## src/rtl/cdr_strobe_gen.sv

```systemverilog
// cdr_strobe_gen: symbol-timing strobe generator with programmable period, strobe offsets and phase corrections
//   i_clk      system clock
//   i_rst      asynchronous active-low reset
//   i_en       run enable (low forces IDLE)
//   i_tick     prescaler tick qualifying each count step
//   i_nb_P     requested period in ticks, latched at start of run and on every wrap
//   i_offsets  packed per-channel strobe offsets, channel k at [k*CNT_W +: CNT_W]
//   i_adv      shorten the current period by one tick
//   i_ret      lengthen the current period by one tick
//   i_resync   restart the period at count 0
//   o_strobe   one-cycle sampling strobes, one per channel
//   o_wrap     one-cycle end-of-period pulse
//   o_cnt      current count
//   o_cfg_err  one-cycle pulse when an illegal period was replaced by MIN_P
module cdr_strobe_gen #(
  parameter int CNT_W = 6,
  parameter int N_STR = 4,
  parameter int MIN_P = 4
) (
  input  logic                   i_clk,
  input  logic                   i_rst,
  input  logic                   i_en,
  input  logic                   i_tick,
  input  logic [CNT_W-1:0]       i_nb_P,
  input  logic [N_STR*CNT_W-1:0] i_offsets,
  input  logic                   i_adv,
  input  logic                   i_ret,
  input  logic                   i_resync,
  output logic [N_STR-1:0]       o_strobe,
  output logic                   o_wrap,
  output logic [CNT_W-1:0]       o_cnt,
  output logic                   o_cfg_err
);
  typedef enum logic {IDLE, RUN} state_t;
  localparam logic [CNT_W-1:0] MIN_PV = CNT_W'(MIN_P);
  state_t state, state_nx;
  logic [CNT_W-1:0] cnt, per_q, term;
  logic [CNT_W:0] term_w;
  logic adv_p, ret_p, run, step, hit, latch, per_ok;
  logic [N_STR-1:0] match;
  always_ff @(posedge i_clk or negedge i_rst)
    if (!i_rst) state <= IDLE;
    else state <= state_nx;
  always_comb begin
    state_nx = i_en ? RUN : IDLE;
    run = state == RUN && i_en;
    step = run && !i_resync && i_tick;
    // adv and ret together cancel; the wider sum saturates instead of wrapping
    term_w = (adv_p && !ret_p) ? {1'b0, per_q} - (CNT_W+1)'(2) :
             (ret_p && !adv_p) ? {1'b0, per_q} : {1'b0, per_q} - (CNT_W+1)'(1);
    term = term_w[CNT_W] ? '1 : term_w[CNT_W-1:0];
    // >= keeps a late advance (arriving with cnt already at the old term) from running past the end
    hit = step && cnt >= term;
    latch = (state == IDLE && i_en) || hit;
    per_ok = i_nb_P >= MIN_PV;
    for (int k = 0; k < N_STR; k++) match[k] = cnt == i_offsets[k*CNT_W +: CNT_W];
  end
  always_ff @(posedge i_clk or negedge i_rst)
    if (!i_rst) begin
      cnt <= '0;
      per_q <= MIN_PV;
      adv_p <= 1'b0;
      ret_p <= 1'b0;
      o_strobe <= '0;
      o_wrap <= 1'b0;
      o_cfg_err <= 1'b0;
    end else begin
      o_wrap <= hit;
      o_strobe <= step ? match : '0;
      o_cfg_err <= latch && !per_ok;
      if (latch) per_q <= per_ok ? i_nb_P : MIN_PV;
      cnt <= (!run || i_resync || hit) ? '0 : cnt + CNT_W'(step);
      // a correction arriving on the wrap tick belongs to the new period
      adv_p <= run && !i_resync && (i_adv || (adv_p && !hit));
      ret_p <= run && !i_resync && (i_ret || (ret_p && !hit));
    end
  assign o_cnt = cnt;
endmodule

```

## config.mk

```make
export PLATFORM = asap7
export DESIGN_NAME = cdr_strobe_gen
export DESIGN_NICKNAME = d
export VERILOG_FILES = /design/src/rtl/cdr_strobe_gen.sv
export SDC_FILE = /design/constraint.sdc
export NUM_CORES = 1
export LEC_CHECK = 0
export BUFFER_PORTS_ARGS = -buffer_cell BUFx2_ASAP7_75t_R
export CAP_MARGIN = 10
export CORE_ASPECT_RATIO = 0.75
export CORE_UTILIZATION = 54
export CORNER = WC
export DETAILED_ROUTE_END_ITERATION = 8
export PLACE_DENSITY_LB_ADDON = 0.08
export SYNTH_ARGS = -nofsm -noshare
export SYNTH_HDL_FRONTEND = slang
export SYNTH_SLANG_ARGS = --single-unit
```

## constraint.sdc

```tcl
# times in ps, capacitances in fF
create_clock -name i_clk -period 530 [get_ports i_clk]
set_input_delay 79.5 -clock i_clk [delete_from_list [all_inputs] [get_ports i_clk]]
set_output_delay 79.5 -clock i_clk [all_outputs]
set_load 1 [all_outputs]
```

==> metrics.txt, run 1 <==
# TYPE chip_impl_metric gauge
chip_impl_info{name="outcome",value="completed"} 1
chip_impl_metric{name="power_switching_share",unit="%"} 34.6
chip_impl_metric{name="wire_length_of_the_first_global_routing_pass",unit="um"} 810
chip_impl_metric{name="portBuffers",unit=""} 48
chip_impl_info{name="critical_path.top_delay_family",value="compound AO/OA/AOI/OAI gates"} 1
chip_impl_info{name="synth.area.top_cells",value="DFFASRHQNx1, XOR2x2, BUFx6f"} 1
chip_impl_metric{name="start_util",unit="%"} 56.4
chip_impl_info{name="min-delay-start",value="i_en"} 1
chip_impl_metric{name="design.final.nets",unit=""} 287
chip_impl_metric{name="netlist-cell-type-count",unit=""} 31
chip_impl_metric{name="worst_hold_path.num_cells",unit=""} 1
chip_impl_info{name="critical_path.startpoint_type",value="register"} 1
chip_impl_info{name="clock-root-buffer",value="BUFx2"} 1
chip_impl_metric{name="antenna_cells_inserted",unit=""} 0
chip_impl_metric{name="clock_latency_on_the_worst_skew_pair",unit="ps"} 71
chip_impl_metric{name="synth_area",unit="um^2"} 24.9
chip_impl_metric{name="place_area",unit="um^2"} 29.8
chip_impl_metric{name="async_reset_ff_share",unit="%"} 100
chip_impl_info{name="hold_path_end",value="state$_DFF_PN0_"} 1
chip_impl_metric{name="synth_seq_area_share",unit="%"} 32.0
chip_impl_metric{name="worstRegToRegCells",unit=""} 9
chip_impl_metric{name="dpl_hpwl",unit="um"} 419
chip_impl_metric{name="worst_reg2reg_setup_slack",unit="ps"} 17
chip_impl_metric{name="grtUsageTotal",unit="%"} 8.21
chip_impl_metric{name="routed-via-count",unit=""} 1882
chip_impl_info{name="synthDominantAreaCellType",value="DFFASRHQNx1"} 1
chip_impl_metric{name="hold_violations",unit=""} 0
chip_impl_metric{name="clk_pin_slew",unit="ps"} 56
chip_impl_metric{name="timing.final.crit_period",unit="ps"} 513
chip_impl_metric{name="ant_nets",unit=""} 0
chip_impl_metric{name="initialDrtViolationCount",unit=""} 32
chip_impl_metric{name="yosysTopAreaCellShare",unit="%"} 32.0
chip_impl_metric{name="required_time_at_the_endpoint_of_the_critical_path",unit="ps"} 576
chip_impl_info{name="hold_class",value="primary input to register"} 1
chip_impl_info{name="cp_cell_sequence",value="BUFx2, AND3x1, AO31x2, XNOR2x2, AO221x1, AOI211x1, BUFx6f, OR3x1, NAND2x1"} 1
chip_impl_metric{name="netlist_instances",unit=""} 177
chip_impl_metric{name="achievable-frequency",unit="GHz"} 1.95
chip_impl_metric{name="pin_count_of_the_biggest_net_entering_global_routing",unit=""} 22
chip_impl_metric{name="floorplan.die.width",unit="um"} 9.83
chip_impl_metric{name="seqPwrFrac",unit="%"} 38.4
chip_impl_metric{name="vdd_ir_drop_max",unit="V"} 0.00103
chip_impl_metric{name="synth_area_per_cell",unit="um^2"} 0.140
chip_impl_metric{name="floorplan.die_area",unit="um^2"} 77.5
chip_impl_metric{name="detail_route.wl_per_cell",unit="um"} 1.76
chip_impl_metric{name="number_of_violations_of_the_max_capacitance_limit",unit=""} 0
chip_impl_info{name="rsz0062_at_grt",value="false"} 1
chip_impl_metric{name="ratio_of_cells_with_drive_above_1_in_the_final_layout",unit="%"} 47.4
chip_impl_info{name="clock_tree_from_tritoncts",value="built"} 1
chip_impl_metric{name="routed_via_density",unit=""} 6.47
chip_impl_info{name="r2r_start",value="per_q[0]$_DFFE_PN0P_"} 1
chip_impl_metric{name="clock_tree.buffer_depth",unit=""} 2
chip_impl_info{name="worstReg2RegEnd",value="per_q[3]$_DFFE_PN0P_"} 1
chip_impl_metric{name="drt-total-wl",unit="um"} 511
chip_impl_metric{name="grt_remaining_overflow",unit=""} 0
chip_impl_metric{name="timing.clock.skew",unit="ps"} 7.52
chip_impl_metric{name="max_stage_delay",unit="ps"} 111
chip_impl_metric{name="total_leakage_power",unit="uW"} 0.316
chip_impl_metric{name="post-route-period-util",unit="%"} 96.7
chip_impl_metric{name="via_count_of_the_first_global_routing_pass",unit=""} 1828
chip_impl_metric{name="placement_rows",unit=""} 21
chip_impl_metric{name="cts-buffers-inserted",unit=""} 3
chip_impl_metric{name="number_of_flip_flops_and_latches_in_the_synthesized_netlist",unit=""} 21
chip_impl_metric{name="arrival",unit="ps"} 559
chip_impl_metric{name="register_area",unit="um^2"} 7.96
chip_impl_metric{name="pin_count",unit=""} 49
chip_impl_info{name="cell_at_the_slowest_stage_of_the_critical_path",value="DFFASRHQNx1"} 1
chip_impl_metric{name="synth_to_layout_area_growth",unit="%"} 21.6
chip_impl_metric{name="num_clock_sinks",unit=""} 21
chip_impl_metric{name="power_per_cell_area",unit="mW/mm^2"} 2350
chip_impl_metric{name="floorplan.die.height",unit="um"} 7.88
chip_impl_metric{name="final.fill_count",unit=""} 278
chip_impl_metric{name="critical_path.max_fanout",unit=""} 11
chip_impl_metric{name="cts_max_level",unit=""} 1
chip_impl_metric{name="timing.critical_path.buf_inv",unit=""} 2
chip_impl_metric{name="multi_input_area",unit="um^2"} 14.3
chip_impl_metric{name="worst_max_slew_pin_slew",unit="ps"} 149
chip_impl_metric{name="power.share.combinational",unit="%"} 37.5
chip_impl_metric{name="p_int",unit="uW"} 46.1
chip_impl_metric{name="slew_violations",unit=""} 0
chip_impl_metric{name="final_setup_vio_count",unit=""} 0
chip_impl_metric{name="placeableCoreArea",unit="um^2"} 44.1
chip_impl_info{name="synth_ff_type",value="DFFASRHQNx1"} 1
chip_impl_metric{name="place_congestion",unit=""} 0.557
chip_impl_metric{name="remaining_drc_errors",unit=""} 0
chip_impl_metric{name="tns",unit="ps"} 0
chip_impl_metric{name="power.clock.fraction",unit="%"} 24.1
chip_impl_metric{name="power.net_switching",unit="uW"} 24.5
chip_impl_info{name="end_kind",value="register"} 1
chip_impl_metric{name="detail_route.first_pass.iterations",unit=""} 3
chip_impl_info{name="worst-setup-path-type",value="register to register"} 1
chip_impl_metric{name="ys.warnings.count",unit=""} 1
chip_impl_metric{name="timing.max_slew.rel_slack",unit="%"} 53.3
chip_impl_metric{name="layout.cell_area.non_filler",unit="um^2"} 30.2
==> cell type report <==
cell class	count	area share (%)
multi-input combinational	119	47.2
sequential	21	26.3
clock buffer	4	0.965
inverter	22	3.18
timing repair buffer	62	15.2
tie	21	3.04
tap	42	4.05
==> through the flow <==
stage	hold slack, ps	total power [uW]	instances	utilization, %	setup WS [ps]
final	3.54	70.9	291	68.6	17.2
after global routing	1.14	73.2	291	68.6	1.30
after CTS	3.14	70.6	290	68.2	5.16
after detailed placement	92.0	54.1	286	67.6	8.64
after global placement	90.8	53.6	286	67.6	18.8
after floorplan	36.7	48.1	197	-	40.5
==> Yosys cell counts (all sizes together), types with 2 or more instances <==
cell type / count
INV: 22
OR2: 3
BUF: 14
AO221: 2
OR3: 10
AND2: 6
XNOR2: 7
DFFASRHQN: 21
NAND2: 11
AND4: 11
AND3: 9
OR4: 3
AO22: 2
OAI21: 6
AO21: 10
OA211: 5
AO31: 2
XOR2: 24
==> worst max-delay path by stage <==
stage / start / to / slack (ps) / depth (start not counted)
floorplan: ret_p$_DFF_PN0_ / per_q[4]$_DFFE_PN0P_ / 41 / 9
global placement: per_q[0]$_DFFE_PN0P_ / o_cnt[1]$_DFF_PN0_ / 19 / 8
detailed placement: per_q[0]$_DFFE_PN0P_ / o_cnt[4]$_DFF_PN0_ / 9 / 8
CTS: per_q[0]$_DFFE_PN0P_ / o_cnt[3]$_DFF_PN0_ / 5 / 8
global route: per_q[0]$_DFFE_PN0P_ / per_q[3]$_DFFE_PN0P_ / 1 / 9
finish: per_q[0]$_DFFE_PN0P_ / per_q[3]$_DFFE_PN0P_ / 17 / 9
==> what timing repair did <==
item | in CTS | in global routing
hold buffers | 0 | 0
setup endpoints to repair | 0 | 9
setup buffers | 0 | 1
resized for setup | 0 | 2
==> cells by family (layout without fill, tap and decap cells) <==
| family | after synthesis | after routing | synth area share, % |
|---|---|---|---|
| AO/OA/AOI/OAI | 34 | 34 | 17.1 |
| XOR/XNOR | 31 | 31 | 20.0 |
| buffers and inverters | 36 | 88 | 10.5 |
| flip-flops | 21 | 21 | 32.0 |
| other | 1 | 21 | 0.176 |
| AND/OR/NAND/NOR | 54 | 54 | 20.2 |
==> cell usage in the layout, fill, tap and decap left out, drive strengths merged <==
cell	n
OR3	10
AND4	11
AO221	2
NOR2	1
OR4	3
OA211	5
OA22	1
OA21	1
AO32	1
AO22	2
XNOR2	7
AO211	1
OAI21	6
OR2	3
AND2	6
NAND2	11
AOI211	1
AOI22	1
DFFASRHQN	21
INV	22
OAI22	1
AO21	10
TIEHI	21
BUF	66
AO31	2
XOR2	24
AND3	9
==> worst reg2reg max path, stage by stage, from the launching register on <==
cell and delay (ps):
DFFASRHQNx1 111, BUFx2 49, AND3x1 43, AO31x2 39, XNOR2x2 37, AO221x1 52, AOI211x1 40, BUFx6f 46
OR3x1 51, NAND2x1 22
==> power by group through the flow <==
stage	combinational (uW)	sequential (uW)	clock [uW]
finish	26.6	27.3	17.1
floorplan	20.9	27.2	0
global placement	25.6	28.0	0
global route	27.6	27.4	18.2
detailed placement	26.1	28.0	0
CTS	26.2	27.2	17.2
==> per-layer routing <==
metal	GRT usage (%)	routed length, um
M6	0	0
M3	16.6	240
M5	2.54	36
M2	18.1	180
M7	0	0
M4	2.92	53
==> sequential cells by signal (all words and copies together), names as in the netlist <==
signal	cells
o_cnt	6
per_q	6
o_strobe	4
adv_p	1
o_cfg_err	1
o_wrap	1
ret_p	1
state	1
(Power assumes the default switching activity.)
==> inputs of run 2 (changes only) <==
Settings changed: ABC_AREA from default to 1, CORE_UTILIZATION 54 to 55, CTS_BUF_LIST from default to BUFx16f_ASAP7_75t_R, SETUP_SLACK_MARGIN from default to 15.0.
==> metrics.txt, run 2 <==
# TYPE chip_impl_metric gauge
chip_impl_info{name="outcome",value="completed"} 1
chip_impl_metric{name="routed-via-count",unit=""} 2017
chip_impl_metric{name="async_reset_ff_share",unit="%"} 100
chip_impl_metric{name="num_clock_sinks",unit=""} 21
chip_impl_metric{name="achievable-frequency",unit="GHz"} 1.97
chip_impl_metric{name="total_leakage_power",unit="uW"} 0.401
chip_impl_metric{name="yosysTopAreaCellShare",unit="%"} 29.7
chip_impl_metric{name="antenna_cells_inserted",unit=""} 0
chip_impl_metric{name="power",unit="uW"} 107
chip_impl_info{name="clock_tree_from_tritoncts",value="built"} 1
chip_impl_metric{name="clock_latency_on_the_worst_skew_pair",unit="ps"} 50
chip_impl_metric{name="number_of_violations_of_the_max_capacitance_limit",unit=""} 0
chip_impl_metric{name="critical_path.max_fanout",unit=""} 7
chip_impl_metric{name="synth_area_per_cell",unit="um^2"} 0.133
chip_impl_metric{name="post-route-period-util",unit="%"} 95.7
chip_impl_info{name="critical_path.startpoint_type",value="register"} 1
chip_impl_metric{name="final.fill_count",unit=""} 266
chip_impl_metric{name="cts_max_level",unit=""} 1
chip_impl_metric{name="place_congestion",unit=""} 0.525
chip_impl_metric{name="routed_via_density",unit=""} 6.08
chip_impl_metric{name="detail_route.wl_per_cell",unit="um"} 1.59
chip_impl_metric{name="power_per_cell_area",unit="mW/mm^2"} 3070
chip_impl_metric{name="timing.clock.skew",unit="ps"} 2.29
chip_impl_metric{name="synth_seq_area_share",unit="%"} 29.7
chip_impl_metric{name="grt_remaining_overflow",unit=""} 0
chip_impl_info{name="layout_commonest_cell",value="BUFx2"} 1
chip_impl_metric{name="final_setup_vio_count",unit=""} 0
chip_impl_info{name="synthDominantAreaCellType",value="DFFASRHQNx1"} 1
chip_impl_metric{name="grtUsageTotal",unit="%"} 8.22
chip_impl_metric{name="ys.warnings.count",unit=""} 1
chip_impl_metric{name="cts-buffers-inserted",unit=""} 3
chip_impl_metric{name="portBuffers",unit=""} 48
chip_impl_metric{name="vdd_ir_drop_max",unit="V"} 0.00246
chip_impl_metric{name="floorplan.die_area",unit="um^2"} 80.9
chip_impl_metric{name="netlist_instances",unit=""} 201
chip_impl_info{name="rsz0062_at_grt",value="true"} 1
chip_impl_metric{name="timing.final.crit_period",unit="ps"} 507
chip_impl_metric{name="drt-total-wl",unit="um"} 528
chip_impl_info{name="clock-root-buffer",value="BUFx16f"} 1
chip_impl_metric{name="required_time_at_the_endpoint_of_the_critical_path",unit="ps"} 548
chip_impl_metric{name="register_area",unit="um^2"} 7.96
chip_impl_metric{name="placement_rows",unit=""} 22
chip_impl_metric{name="tns",unit="ps"} 0
chip_impl_metric{name="place_area",unit="um^2"} 32.9
chip_impl_info{name="end_kind",value="register"} 1
chip_impl_metric{name="timing.final.ws_setup",unit="ps"} 23.0
chip_impl_metric{name="number_of_flip_flops_and_latches_in_the_synthesized_netlist",unit=""} 21
chip_impl_metric{name="multi_input_area",unit="um^2"} 16.5
chip_impl_metric{name="design.final.nets",unit=""} 326
chip_impl_metric{name="placement.setup.worst_slack",unit="ps"} 12.5
chip_impl_metric{name="start_util",unit="%"} 56.5
chip_impl_info{name="worst-setup-path-type",value="register to register"} 1
chip_impl_info{name="synth.area.top_cells",value="DFFASRHQNx1, XNOR2x2, OAI21x1"} 1
chip_impl_metric{name="cts-hold-fix-buffers",unit=""} 0
chip_impl_metric{name="dpl_hpwl",unit="um"} 445
chip_impl_metric{name="netlist-cell-type-count",unit=""} 30
chip_impl_metric{name="wire_length_of_the_first_global_routing_pass",unit="um"} 851
chip_impl_info{name="hold_class",value="primary input to register"} 1
chip_impl_metric{name="pin_count_of_the_biggest_net_entering_global_routing",unit=""} 22
chip_impl_metric{name="placeableCoreArea",unit="um^2"} 47.5
chip_impl_metric{name="detail_route.first_pass.iterations",unit=""} 3
chip_impl_metric{name="layout.cell_area.non_filler",unit="um^2"} 34.7
chip_impl_metric{name="remaining_drc_errors",unit=""} 0
chip_impl_metric{name="ant_nets",unit=""} 0
chip_impl_metric{name="ratio_of_cells_with_drive_above_1_in_the_final_layout",unit="%"} 44.1
chip_impl_metric{name="initialDrtViolationCount",unit=""} 22
chip_impl_metric{name="floorplan.die.width",unit="um"} 10.1
chip_impl_metric{name="floorplan.die.height",unit="um"} 8.05
chip_impl_metric{name="clk_pin_slew",unit="ps"} 15
chip_impl_info{name="synth_top_cells_by_count",value="INVx1, NAND2x1, DFFASRHQNx1"} 1
chip_impl_metric{name="via_count_of_the_first_global_routing_pass",unit=""} 1907
chip_impl_metric{name="worst_max_slew_pin_slew",unit="ps"} 154
chip_impl_metric{name="timing.max_slew.rel_slack",unit="%"} 51.9
chip_impl_metric{name="hold_violations",unit=""} 0
chip_impl_metric{name="synth_to_layout_area_growth",unit="%"} 29.5
chip_impl_metric{name="arrival",unit="ps"} 525
chip_impl_metric{name="pin_count",unit=""} 49
chip_impl_info{name="leading_cell_types_in_the_layout_fill_and_taps_excluded",value="BUFx2, INVx1, NAND2x1"} 1
chip_impl_metric{name="synth_area",unit="um^2"} 26.8
chip_impl_metric{name="clock_tree.buffer_depth",unit=""} 2
chip_impl_metric{name="slew_violations",unit=""} 0
chip_impl_info{name="synth_ff_type",value="DFFASRHQNx1"} 1
[run 2: where the power goes]
| group | leakage [uW] | internal (uW) | total (uW) | switching [uW] |
|---|---|---|---|---|
| logic | 0.338 | 15.2 | 33.9 | 18.3 |
| registers | 0.0416 | 25.2 | 27.4 | 2.12 |
| clock network | 0.0216 | 30.9 | 45.3 | 14.3 |
| total | 0.401 | 71.4 | 107 | 34.8 |
[run 2: area by class of cell]
class,count,share of cell area [%]
Multi-Input combinational cell,138,47.6
Timing Repair Buffer,70,15.4
Tap cell,44,3.70
Clock inverter,1,0.126
Tie cell,21,2.65
Clock buffer,3,2.77
Sequential cell,21,22.9
Inverter,34,4.83
[run 2: repair_timing]
item                       in CTS  in global routing
pin swaps                       9                 15
setup buffers                   2                  5
setup endpoints to repair       4                  7
resized for setup               2                  3
hold endpoints to repair        0                  0
[run 2: critical path, stage by stage, from the launching register on]
cell and delay [ps]:
DFFASRHQNx1 116, BUFx3 49, MAJx2 50, XOR2x2 55
OAI21x1 17, AOI21x1 29, NOR2x1 25, OAI21x1 25
AOI21x1 45, BUFx3 46, NOR2x1 16
[run 2: cell families (layout without fill, tap and decap cells)]
logic type | count (synthesis) | in the layout | synth area share (%)
DFF | 21 | 21 | 29.7
buffers and inverters | 41 | 108 | 8.92
other | 1 | 21 | 0.163
xor gates and xnor gates | 21 | 21 | 12.6
AOI/OAI and AO/OA | 43 | 43 | 19.2
adders and majority gates | 2 | 2 | 0.979
and+or+nand+nor | 72 | 72 | 28.5
[run 2: per-stage QoR]
stage          utilization (%)  cells  hold slack (ps)
3_3_place_gp              69.3    321             91.1
4_1_cts                   72.0    327             35.8
3_5_place_dp              69.3    321             91.6
2_1_floorplan                -    221             36.7
6_report                  73.1    332             36.3
5_1_grt                   73.1    332             36.0
[run 2: routing by layer]
| layer | track usage, % | wire length, um |
|---|---|---|
| M4 | 3.16 | 63 |
| M5 | 3.01 | 31 |
| M2 | 19.2 | 194 |
| M7 | 0 | 0 |
| M3 | 15.2 | 238 |
| M6 | 0 | 0 |
[run 2: path summary, 6_finish.rpt]
path / startpoint / to / slack, ps / cells after the start
max: ret_p$_DFF_PN0_ / o_cfg_err$_DFF_PN0_ / 23 / 10
min: i_en / state$_DFF_PN0_ / 36 / 1
max reg2reg: ret_p$_DFF_PN0_ / o_cfg_err$_DFF_PN0_ / 23 / 10
min reg2reg: per_q[5]$_DFFE_PN0P_ / per_q[5]$_DFFE_PN0P_ / 122 / 3
max in group asynchronous: i_rst / per_q[2]$_DFFE_PN1P_ / 401 / 1
min in group asynchronous: i_rst / o_wrap$_DFF_PN0_ / 54 / 1
==> inputs of run 3 (changes only) <==
Settings changed: ABC_AREA 1 to default, CORE_UTILIZATION 55 to 54.
==> metrics.txt, run 3 (synthesis results as in run 1) <==
# TYPE chip_impl_metric gauge
chip_impl_metric{name="cts_max_level",unit=""} 1
chip_impl_metric{name="total_leakage_power",unit="uW"} 0.334
chip_impl_info{name="layout_commonest_cell",value="BUFx2"} 1
chip_impl_metric{name="detail_route.wl_per_cell",unit="um"} 1.75
chip_impl_metric{name="critical_path.max_fanout",unit=""} 11
chip_impl_metric{name="timing.clock.skew",unit="ps"} 2.68
chip_impl_info{name="outcome",value="completed"} 1
chip_impl_info{name="rsz0062_at_grt",value="false"} 1
chip_impl_metric{name="tns",unit="ps"} 0
chip_impl_metric{name="initialDrtViolationCount",unit=""} 18
chip_impl_metric{name="arrival",unit="ps"} 522
chip_impl_metric{name="dr_wl_m3",unit="um"} 237
chip_impl_info{name="end_kind",value="register"} 1
chip_impl_metric{name="ratio_of_cells_with_drive_above_1_in_the_final_layout",unit="%"} 47.0
chip_impl_info{name="leading_cell_types_in_the_layout_fill_and_taps_excluded",value="BUFx2, XOR2x2, INVx1"} 1
chip_impl_metric{name="clock_latency_on_the_worst_skew_pair",unit="ps"} 51
chip_impl_metric{name="timing.final.ws_setup",unit="ps"} 27.6
chip_impl_info{name="critical_path.startpoint_type",value="register"} 1
chip_impl_metric{name="detail_route.wirelength.m2",unit="um"} 181
chip_impl_metric{name="required_time_at_the_endpoint_of_the_critical_path",unit="ps"} 549
chip_impl_metric{name="cts-buffers-inserted",unit=""} 3
chip_impl_metric{name="pin_count",unit=""} 49
chip_impl_metric{name="vdd_ir_drop_max",unit="V"} 0.00237
chip_impl_metric{name="placeableCoreArea",unit="um^2"} 44.1
chip_impl_metric{name="achievable-frequency",unit="GHz"} 1.99
chip_impl_info{name="worst-setup-path-type",value="register to register"} 1
chip_impl_metric{name="floorplan.die.height",unit="um"} 7.88
chip_impl_metric{name="pin_count_of_the_biggest_net_entering_global_routing",unit=""} 22
chip_impl_metric{name="ant_nets",unit=""} 0
chip_impl_metric{name="floorplan.die.width",unit="um"} 9.83
chip_impl_metric{name="hold_violations",unit=""} 0
chip_impl_metric{name="design.final.nets",unit=""} 287
chip_impl_metric{name="antenna_cells_inserted",unit=""} 0
chip_impl_metric{name="placement_rows",unit=""} 21
chip_impl_metric{name="power.share.combinational",unit="%"} 27.1
chip_impl_metric{name="portBuffers",unit=""} 48
chip_impl_metric{name="via_count_of_the_first_global_routing_pass",unit=""} 1835
chip_impl_metric{name="cts-hold-fix-buffers",unit=""} 0
chip_impl_metric{name="synth_to_layout_area_growth",unit="%"} 24.5
chip_impl_metric{name="routed-via-count",unit=""} 1893
chip_impl_metric{name="power.clock.fraction",unit="%"} 45.0
chip_impl_metric{name="drt-total-wl",unit="um"} 510
chip_impl_metric{name="routed_via_density",unit=""} 6.51
chip_impl_info{name="hold_class",value="primary input to register"} 1
chip_impl_metric{name="timing.final.crit_period",unit="ps"} 502
chip_impl_metric{name="number_of_violations_of_the_max_capacitance_limit",unit=""} 0
chip_impl_metric{name="power_per_cell_area",unit="mW/mm^2"} 3190
chip_impl_metric{name="seqPwrFrac",unit="%"} 28.0
chip_impl_info{name="clock-root-buffer",value="BUFx16f"} 1
chip_impl_metric{name="dpl_hpwl",unit="um"} 419
chip_impl_metric{name="post-route-period-util",unit="%"} 94.8
chip_impl_metric{name="clock_tree.buffer_depth",unit=""} 2
chip_impl_info{name="clock_tree_from_tritoncts",value="built"} 1
chip_impl_metric{name="final.fill_count",unit=""} 269
chip_impl_metric{name="placement.setup.worst_slack",unit="ps"} 8.64
chip_impl_metric{name="worst_max_slew_pin_slew",unit="ps"} 154
chip_impl_metric{name="clk_pin_slew",unit="ps"} 15
chip_impl_metric{name="floorplan.die_area",unit="um^2"} 77.5
chip_impl_metric{name="wl_m4",unit="um"} 54
chip_impl_metric{name="final_setup_vio_count",unit=""} 0
chip_impl_metric{name="wire_length_of_the_first_global_routing_pass",unit="um"} 810
chip_impl_metric{name="place_congestion",unit=""} 0.557
chip_impl_metric{name="grt_remaining_overflow",unit=""} 0
chip_impl_metric{name="power.net_switching",unit="uW"} 27.1
chip_impl_metric{name="remaining_drc_errors",unit=""} 0
chip_impl_metric{name="timing.max_slew.rel_slack",unit="%"} 52.0
chip_impl_metric{name="p_int",unit="uW"} 71.5
chip_impl_metric{name="detail_route.first_pass.iterations",unit=""} 2
chip_impl_metric{name="power_switching_share",unit="%"} 27.4
chip_impl_metric{name="num_clock_sinks",unit=""} 21
chip_impl_metric{name="slew_violations",unit=""} 0
chip_impl_metric{name="start_util",unit="%"} 56.4
chip_impl_metric{name="grtUsageTotal",unit="%"} 8.22
## run 3: cell types whose count changed in the layout (fill, tap and decap cells not counted), moves of 6 or more
| cell | delta |
|---|---|
| XNOR2x2 | -8 |
| AOI21x1 | -11 |
| OAI21x1 | -14 |
| AND4x1 | +11 |
| NOR2x1 | -7 |
| INVx2 | -7 |
| AND2x4 | -7 |
| OR3x1 | +6 |
| AO21x1 | +8 |
| NAND2x1 | -13 |
| AND3x1 | +7 |
| XOR2x2 | +18 |
## run 3: path summary, 6_finish.rpt
check	endpoint	slack (ps)	start	cells past startpoint
max	per_q[3]$_DFFE_PN0P_	28	per_q[0]$_DFFE_PN0P_	9
min	state$_DFF_PN0_	36	i_en	1
max reg2reg	per_q[3]$_DFFE_PN0P_	28	per_q[0]$_DFFE_PN0P_	9
min reg2reg	per_q[5]$_DFFE_PN0P_	118	per_q[5]$_DFFE_PN0P_	2
max in group asynchronous	per_q[2]$_DFFE_PN1P_	398	i_rst	1
min in group asynchronous	per_q[3]$_DFFE_PN0P_	53	i_rst	1
## run 3: metrics by stage
stage                     area, um^2  instances  total power [uW]  hold WS, ps  utilization, %
after floorplan                 25.7        197              48.1         36.7               -
after global placement          29.8        286              53.6         90.8            67.6
after detailed placement        29.8        286              54.1         92.0            67.6
after CTS                       30.8        290              98.5         36.6            69.9
after global routing            31.0        291               101         36.5            70.2
final                           31.0        291              98.9         36.1            70.2
## run 3: power groups by stage
| stage | combinational [uW] | sequential (uW) | clock [uW] |
|---|---|---|---|
| final | 26.8 | 27.6 | 44.5 |
| after global routing | 27.7 | 27.8 | 45.8 |
| after global placement | 25.6 | 28.0 | 0 |
| after floorplan | 20.9 | 27.2 | 0 |
| after detailed placement | 26.1 | 28.0 | 0 |
| after CTS | 26.2 | 27.6 | 44.6 |
## run 3: final cells by class
class	count	area [um^2]	area share, %
multi-input combinational	119	14.3	46.1
sequential	21	7.96	25.7
timing repair buffer	62	4.62	14.9
tap	42	1.22	3.96
clock buffer	3	0.962	3.11
inverter	22	0.962	3.11
tie	21	0.919	2.97
clock inverter	1	0.0437	0.141
## run 3: repair_timing
item                       CTS  global route
setup buffers                0             1
resized for setup            1             2
setup endpoints to repair    3             5
pin swaps                    0             0
## run 3: critical path, cell delays in order (launching register included)
cell	delay (ps)
DFFASRHQNx1	99
BUFx3	44
AND3x1	41
AO31x2	39
XNOR2x2	38
AO221x1	53
AOI211x1	40
BUFx6f	45
OR3x1	50
NAND2x1	21
## run 3: layer usage
layer,GRT usage (%),vias to the layer above,part of all wire (%)
M7,0,-,0
M6,0,0,0
M5,2.54,0,7.1
M4,2.92,42,11
M3,16.7,133,46
M2,18.0,1001,35
M1,-,717,-
